<file path="src/rtl/quaternion_conj_stream.sv">
// ---------------------------------------------------------------------------
// quaternion_conj_stream
//
// Streaming quaternion sign transform with an output FIFO. Each accepted
// beat is transformed according to its mode and then buffered. The head of
// the buffer is always presented on t0..t3.
//
//   mode 00 : pass            t = q
//   mode 01 : conjugate       t0 = q0, t1..t3 = sign-flipped q1..q3
//   mode 10 : negate          t0..t3 = sign-flipped q0..q3
//   mode 11 : scalar negate   t0 = sign-flipped q0, t1..t3 = q1..q3
//
// Sign flipping inverts only bit W-1. Zeros, infinities and NaNs keep every
// other bit.
//
// Ports:
//   clk        : clock; all state changes on the rising edge
//   rst_n      : synchronous active-low reset
//   in_valid   : input quaternion present
//   in_ready   : block accepts the input this cycle (level != DEPTH)
//   q0..q3     : input scalar (q0) and vector (q1..q3) parts, W bits each
//   mode       : per-beat operation, sampled with the input
//   out_valid  : result present (level != 0)
//   out_ready  : consumer accepts the result
//   t0..t3     : head-of-buffer result components
//   level      : buffer occupancy, 0..DEPTH
//   beat_count : 32-bit count of pops, wrapping (only with QCONJ_STATS_EN)
//
// Optional feature macro: QCONJ_STATS_EN adds the beat_count output.
// ---------------------------------------------------------------------------
module quaternion_conj_stream #(
  parameter int W     = 32,
  parameter int DEPTH = 4
) (
  input  logic                       clk,
  input  logic                       rst_n,
  input  logic                       in_valid,
  output logic                       in_ready,
  input  logic [W-1:0]               q0,
  input  logic [W-1:0]               q1,
  input  logic [W-1:0]               q2,
  input  logic [W-1:0]               q3,
  input  logic [1:0]                 mode,
  output logic                       out_valid,
  input  logic                       out_ready,
  output logic [W-1:0]               t0,
  output logic [W-1:0]               t1,
  output logic [W-1:0]               t2,
  output logic [W-1:0]               t3,
  output logic [$clog2(DEPTH):0]     level
`ifdef QCONJ_STATS_EN
  ,
  output logic [31:0]                beat_count
`endif
);

  localparam int PW = $clog2(DEPTH);
  localparam int LW = PW + 1;
  localparam int EW = 4 * W;

  localparam logic [PW-1:0] PTR_ONE   = PW'(1);
  localparam logic [LW-1:0] LVL_ONE   = LW'(1);
  localparam logic [LW-1:0] LVL_ZERO  = LW'(0);
  localparam logic [LW-1:0] LVL_FULL  = LW'(DEPTH);

  // Invert only the sign bit; all other bits pass through untouched.
  function automatic logic [W-1:0] flip_sign(input logic [W-1:0] x);
    return {~x[W-1], x[W-2:0]};
  endfunction

  // Storage and control state
  logic [EW-1:0] mem_q [DEPTH];
  logic [EW-1:0] head_q, head_d;
  logic [PW-1:0] rptr_q, rptr_d;
  logic [PW-1:0] wptr_q, wptr_d;
  logic [LW-1:0] level_q, level_d;
  logic          in_ready_q, out_valid_q;
  logic          push_s, pop_s;
  logic [EW-1:0] xform_s;

  // Handshakes use only registered flags, so out_ready never reaches in_ready.
  assign push_s = in_valid & in_ready_q;
  assign pop_s  = out_valid_q & out_ready;

  // Per-beat sign transform selected by mode.
  always_comb begin
    xform_s = {q0, q1, q2, q3};
    case (mode)
      2'b00:   xform_s = {q0, q1, q2, q3};
      2'b01:   xform_s = {q0, flip_sign(q1), flip_sign(q2), flip_sign(q3)};
      2'b10:   xform_s = {flip_sign(q0), flip_sign(q1), flip_sign(q2), flip_sign(q3)};
      2'b11:   xform_s = {flip_sign(q0), q1, q2, q3};
      default: xform_s = {q0, q1, q2, q3};
    endcase
  end

  // Next-state for pointers, occupancy and the registered head entry.
  always_comb begin
    rptr_d  = rptr_q;
    wptr_d  = wptr_q;
    level_d = level_q;
    head_d  = head_q;

    if (pop_s) begin
      rptr_d = rptr_q + PTR_ONE;
    end else begin
      rptr_d = rptr_q;
    end

    if (push_s) begin
      wptr_d = wptr_q + PTR_ONE;
    end else begin
      wptr_d = wptr_q;
    end

    case ({push_s, pop_s})
      2'b10:   level_d = level_q + LVL_ONE;
      2'b01:   level_d = level_q - LVL_ONE;
      default: level_d = level_q;
    endcase

    // The new head is either already in storage or is the beat being
    // written this cycle (the buffer is, or is about to become, empty).
    if (level_d != LVL_ZERO) begin
      if (push_s && (level_q == {{(LW-1){1'b0}}, pop_s})) begin
        head_d = xform_s;
      end else begin
        head_d = mem_q[rptr_d];
      end
    end else begin
      head_d = head_q;
    end
  end

  // Control registers, head register and handshake flags.
  always_ff @(posedge clk) begin
    if (!rst_n) begin
      rptr_q      <= {PW{1'b0}};
      wptr_q      <= {PW{1'b0}};
      level_q     <= LVL_ZERO;
      head_q      <= {EW{1'b0}};
      in_ready_q  <= 1'b1;
      out_valid_q <= 1'b0;
    end else begin
      rptr_q      <= rptr_d;
      wptr_q      <= wptr_d;
      level_q     <= level_d;
      head_q      <= head_d;
      in_ready_q  <= (level_d != LVL_FULL);
      out_valid_q <= (level_d != LVL_ZERO);
    end
  end

  // Buffer storage; contents are don't-care until written.
  always_ff @(posedge clk) begin
    if (rst_n && push_s) begin
      mem_q[wptr_q] <= xform_s;
    end
  end

  assign in_ready  = in_ready_q;
  assign out_valid = out_valid_q;
  assign level     = level_q;
  assign t0        = head_q[4*W-1:3*W];
  assign t1        = head_q[3*W-1:2*W];
  assign t2        = head_q[2*W-1:W];
  assign t3        = head_q[W-1:0];

`ifdef QCONJ_STATS_EN
  logic [31:0] beat_count_q;

  // Count popped beats; wraps naturally at 32 bits.
  always_ff @(posedge clk) begin
    if (!rst_n) begin
      beat_count_q <= 32'h0000_0000;
    end else if (pop_s) begin
      beat_count_q <= beat_count_q + 32'h0000_0001;
    end else begin
      beat_count_q <= beat_count_q;
    end
  end

  assign beat_count = beat_count_q;
`endif

endmodule

</file>
<file path="config.mk">
export PLATFORM = ihp-sg13g2
export DESIGN_NAME = quaternion_conj_stream
export DESIGN_NICKNAME = d
export VERILOG_FILES = /design/src/rtl/quaternion_conj_stream.sv
export SDC_FILE = /design/constraint.sdc
export NUM_CORES = 1
export LEC_CHECK = 0
export CAP_MARGIN = 25
export CORE_MARGIN = 20
export CORE_UTILIZATION = 62
export CTS_BUF_LIST = sg13g2_buf_2 sg13g2_buf_4 sg13g2_buf_8
export DETAILED_ROUTE_END_ITERATION = 8
export DONT_BUFFER_PORTS = 1
export GPL_ROUTABILITY_DRIVEN = 0
export PLACE_DENSITY = 0.81
export SYNTH_ARGS = -nofsm -noshare
export SYNTH_HDL_FRONTEND = slang
export SYNTH_SLANG_ARGS = --single-unit
</file>
<file path="constraint.sdc">
create_clock -name clk -period 2.7 [get_ports clk]
set_input_delay 0.54 -clock clk [delete_from_list [all_inputs] [get_ports clk]]
set_output_delay 0.54 -clock clk [all_outputs]
set_load 0.1 [all_outputs]
</file>
==> reports/metrics.cfg, run 1 <==
[setup_path]
crit_fanout=8
startpoint_type=register
worst_ep_required_time_ps=2950
cp-end-kind=register
critical_path_class=reg2reg
cp.arrival_ps=2360

[grt]
grt_start_max_net_pins=17
antenna_found_initial=0
grt_first_pass_wirelength_um=173800
grt_pass1_vias=22870
grt-ovfl-total=0
grt_use_total=0.1161

[detailed_routing]
dr.pass1.iters=4
wl_per_cell_um=34.00
drt_wl_total_um=114800
route.vias.total=21430
drtIter0Drc=968
ant_nets=0
dr_wl_metal3_um=54230
via_per_inst=6.347
wl_metal4_um=2297
drc=0
wl_metal2_um=58240

[floorplanning]
tapcell.inserted=0
placementRows=82
die-area_sq_um=126100
dieHeight_um=355.1
initial_core_util=0.6306
core_area_sq_um=97600
die-width_um=355.1
ios=267

[sta]
setup_ws_ps=589.4
tns_ps=0
worst_pin_slew_ps=598.2
drv_fanout=1
fmax_mhz=473.8
setup_viol=0
hold_viol=0
fin_skew_ps=13.12
min_period_ps=2111
relSlewSlack=0.7614
grt_setup_unrepaired=false
slew_viol_final=0
period_share=0.7817

[place]
post-place-ws_ps=373.8
io_buffers=0
place_hpwl_um=88290
dpl_cell_area_sq_um=65310
placed_cells=3261

[yosys]
synth_cell_type_count=31
synthFlopType=dfrbpq_1
yosysSeqAreaShare=0.5166
netlist_instances=2622
avgSynthCellArea_sq_um=23.47
ys_ff_latch=649
ys_warn_count=1
syn-cell-area_sq_um=61540

[final_layout]
finish.instance_area_sq_um=68000
layout.filler_cells=4137
layout.cells.non_filler=3376
final_nets=3496
multi_input_area_sq_um=26160
drive_above_1_share=0.04917
area_delta_synth_final_pct=10.50
n_antenna_cell=0
seq_area_sq_um=31790

[pwr]
p_seq_frac=0.649
p_total_mw=33.16
sw_frac_of_total=0.2705
peakVddDrop_mv=8.327
power.density_nw_per_um2=487.6
clkPwrFrac=0.167
power_leakage_nw=2296
switchingPower_mw=8.968
p_int_mw=24.19
p_comb_frac=0.184

[status]
status=finished, violations left
violations=max-fanout violations

[clock_tree]
postCtsResizedCells=0
cts_buffers=99
h-tree-depth=4
clockBufferDepth=3
cts_tree=built
cts-root-buf=buf_8
insertion_delay_ps=390
cts.clk_slew.worst_paths_ps=30
postCtsSetupRepairBufs=0
cts_num_sinks=649
holdBufCountCts=0

[job]
drv_cap=0

[min_path]
hp-class=in2reg

-- synth_stat cells (12+ instances only) --
library cell	instances	area (sq um)
dfrbpq_1	649	31790
mux2_1	509	9235
nand2_1	279	2025
o21ai_1	267	2422
mux4_1	248	9449
buf_1	178	1292
nand3_1	133	1207
nand2b_1	129	1170
buf_2	87	789.3
buf_4	52	754.8
buf_8	17	401.0
nor2_1	14	101.6
xnor2_1	12	174.2
-- final cells by class --
type                            instances  share of cell area
Clock buffer                          113             0.03920
Clock inverter                          2           0.0003469
Inverter                                5           0.0004002
Multi-Input combinational cell       1626              0.3847
Sequential cell                       649              0.4675
Tie cell                              649             0.06927
Timing Repair Buffer                  332             0.03855
-- per-layer routing --
metal | vias to the layer above | share of wire | global-route usage
Metal1 | 11090 | - | -
Metal2 | 10010 | 0.51 | 0.2696
Metal3 | 330 | 0.47 | 0.1991
Metal4 | 0 | 0.020 | 0.002396
Metal5 | - | 0 | 0
-- final timing paths --
path / end / slack [ps] / depth (start not counted) / startpoint
setup / recovery: head_q[45] / 590 / 9 / out_valid
hold reg to reg: mem_q[2][95] / 300 / 2 / mem_q[2][95]
setup reg to reg: head_q[45] / 590 / 9 / out_valid
hold / removal: head_q[70] / 240 / 2 / rst_n
-- metrics by stage --
step | utilization | hold WS, ps
after floorplan | - | 271.8
after global placement | 0.6692 | 284.7
after detailed placement | 0.6692 | 291.6
after CTS | 0.6967 | 214.8
after global routing | 0.6967 | 193.5
final | 0.6967 | 245.0
-- cell families (layout without fill, tap and decap cells) --
kind of cell           after synthesis  count (layout)  synth area share
multiplexers                       757             757            0.3036
flip-flops                         649             649            0.5166
AND/OR/NAND/NOR                    575             575           0.07665
buffers and inverters              346             452           0.05820
AO/OA/AOI/OAI                      280             280           0.04151
XOR/XNOR                            14              14          0.003302
other                                1             649         0.0001179
-- flip-flops by register name, indices dropped and copies added (netlist names) --
name       cells
in_ready       1
out_valid      1
wptr_q         2
rptr_q         2
mem_q        512
level          3
head_q       128
-- power by group through the flow --
stage,Clock (mW),Combinational (mW),Sequential [mW]
2_1_floorplan,0,5.24,20.9
3_3_place_gp,0,5.85,21.4
3_5_place_dp,0,6.03,21.7
4_1_cts,5.55,6.08,21.5
5_1_grt,5.87,6.63,21.8
6_report,5.53,6.10,21.5
-- worst max-delay path, cell delays in order (launching register included) --
cell      delay (ps)
dfrbpq_1         260
and2_1           220
xnor2_1          210
a221oi_1         200
nor2_2           320
buf_4            240
buf_2            160
buf_1            200
nand2_1           90
o21ai_1           70
-- cell usage in the layout (no fill, tap or decap), types with 4 or more instances in the layout --
master and count:
nor2_1 14, a22oi_1 5, buf_1 284, nand4_1 4, buf_2 35, nand3_1 133, xnor2_1 12, a21oi_1 7
mux4_1 248, o21ai_1 267, buf_4 7, mux2_1 509, dfrbpq_1 649, inv_1 6, buf_8 119, and2_1 4
nand2b_1 129, tiehi 649, nand2_1 279
Note: power is estimated with default switching activity, not from simulation.
==> inputs of run 2 (changes only) <==
==> constraint.sdc (replaced) <==
create_clock -name clk -period 2.1 [get_ports clk]
set_input_delay 0.42 -clock clk [delete_from_list [all_inputs] [get_ports clk]]
set_output_delay 0.42 -clock clk [all_outputs]
set_load 0.1 [all_outputs]
==> run 2 against run 1 <==
Effect of this change: the run still ends with max-fanout violations unresolved; hold slack worse by 120 ps; total power up 29%; core utilization up 0.63 points; setup slack got worse by 330 ps; global-route usage about the same; critical path type unchanged; routed wire length is 0.27% higher; die area unchanged; cell count rose by 0.71%; design area rose by 0.91%; combinational power up 32%; critical path depth unchanged; sequential share of layout area fell by 0.42 points.
==> reports/metrics.cfg, run 2 (synthesis results as in run 1) <==
[status]
status=finished, violations left
violations=max-fanout violations

[setup_path]
cp.arrival_ps=2090  ; -270 ps
r2r_end=head_q[90]
reg2reg_slack_ps=260  ; -330 ps
rr_startpoint=out_valid
cp-end-kind=register
startpoint_type=register
critical_path_class=reg2reg
ff2ff_path_depth=9  ; unchanged
crit_fanout=8  ; unchanged
worst_ep_required_time_ps=2360  ; -590 ps

[clock_tree]
cts_buffers=99  ; unchanged
postCtsSetupRepairBufs=0  ; unchanged
cts.clk_slew.worst_paths_ps=30  ; about the same
cts_tree=built
insertion_delay_ps=400  ; about the same
holdBufCountCts=0  ; unchanged
h-tree-depth=4  ; unchanged
cts-root-buf=buf_8
cts_num_sinks=649  ; unchanged
postCtsResizedCells=0  ; unchanged
clockBufferDepth=3  ; unchanged

[detailed_routing]
drc=0  ; unchanged
via_per_inst=6.350  ; about the same
drtIter0Drc=1000  ; +3.3%
route.vias.total=21590  ; +0.75%
dr.pass1.iters=5  ; +1
ant_nets=0  ; unchanged
wl_per_cell_um=33.85  ; -0.44%
drt_wl_total_um=115100  ; +0.27%

[floorplanning]
dieHeight_um=355.1  ; unchanged
placementRows=82  ; unchanged
initial_core_util=0.6306  ; unchanged
die-width_um=355.1  ; unchanged
die-area_sq_um=126100  ; unchanged
core_area_sq_um=97600  ; unchanged
ios=267  ; unchanged
tapcell.inserted=0  ; unchanged

[sta]
period_share=0.8750  ; +0.09327
setup_ws_ps=262.6  ; -326.8 ps
fin_skew_ps=12.36  ; -0.7601 ps
drv_fanout=1  ; unchanged
relSlewSlack=0.7616  ; about the same
grt_setup_unrepaired=false
worst_pin_slew_ps=597.9  ; -0.3715 ps
fmax_mhz=544.2  ; +15%
hold_viol=0  ; unchanged
min_period_ps=1837  ; -273.2 ps
slew_viol_final=0  ; unchanged
finalHoldWorstSlack_ps=124.4  ; -120.6 ps
setup_viol=0  ; unchanged
tns_ps=0  ; unchanged

[grt]
antenna_found_initial=0  ; unchanged
grt-ovfl-total=0  ; unchanged
grt_use_total=0.1163  ; +0.0002074
grt_start_max_net_pins=17  ; unchanged
grt_pass1_vias=22990  ; +0.54%
grt_first_pass_wirelength_um=174000  ; +0.14%

[place]
post-place-ws_ps=84.63  ; -289.2 ps
place_hpwl_um=88660  ; +0.42%
io_buffers=0  ; unchanged

[final_layout]
n_antenna_cell=0  ; unchanged
drive_above_1_share=0.06735  ; +0.01818
final_nets=3520  ; +0.69%
utilization=0.7031  ; +0.006321
area_delta_synth_final_pct=11.50
layout_common_cells=dfrbpq_1, tiehi, mux2_1
regMostFlops=mem_q
largest_reg_flops=512  ; unchanged

[pwr]
power.density_nw_per_um2=623.9  ; +28%
power_leakage_nw=2288  ; -0.37%
peakVddDrop_mv=8.081  ; -3.0%

[job]
drv_cap=0  ; unchanged

[min_path]
worstHoldEndpoint=head_q[70]
hp-class=in2reg
hold_depth=2  ; unchanged
hold_start=rst_n

run 2: cell types whose count changed in the layout (fill, tap and decap cells not counted):
cell | before | now
buf_2 | 35 | 66
buf_4 | 7 | 22
buf_1 | 284 | 245
buf_8 | 119 | 136
run 2: worst max-delay path, stage by stage (launching register included):
cell      delay (ps)
dfrbpq_1         230
and2_1           240
xnor2_1          160
nand3_1          260
buf_2            200
buf_1            200
buf_1            180
nand3_1           70
o21ai_1           70
o21ai_1           90
run 2: stage by stage:
stage	cells	power (mW)	instance area (sq um)
finish	3400	42.81	68620
global route	3400	44.33	68620
CTS	3400	42.85	68620
detailed placement	3285	35.79	65930
global placement	3284	35.28	65920
floorplan	3270	33.65	66250
run 2: where the power goes:
group | switching [mW] | internal (mW)
combinational | 3.31 | 4.73
sequential | 5.12 | 22.5
clock | 3.15 | 3.96
run 2: worst max-delay path by stage:
stage	start	slack, ps	cells after the start	endpoint
6_report	out_valid	260	9	head_q[90]
5_1_grt	out_valid	120	9	head_q[90]
4_1_cts	out_valid	240	8	head_q[18]
3_5_place_dp	out_ready	80	8	head_q[46]
3_3_place_gp	out_ready	180	9	head_q[90]
2_1_floorplan	out_valid	470	10	head_q[19]
run 2: per-layer routing:
metal	vias up	track usage	routed length [um]
Metal1	11110	-	-
Metal2	10170	0.2733	59080
Metal3	301	0.1986	54140
Metal4	2	0.00003328	1822
Metal5	-	0.0001343	37
run 2: cell type report:
type,count,area [sq um]
clock buffers,113,2665
clock inverters,2,23.59
fillers,4044,28980
inverters,5,27.22
multi-input cells,1626,26160
flip-flops and latches,649,31790
tie cells,649,4710
repair buffers,356,3239
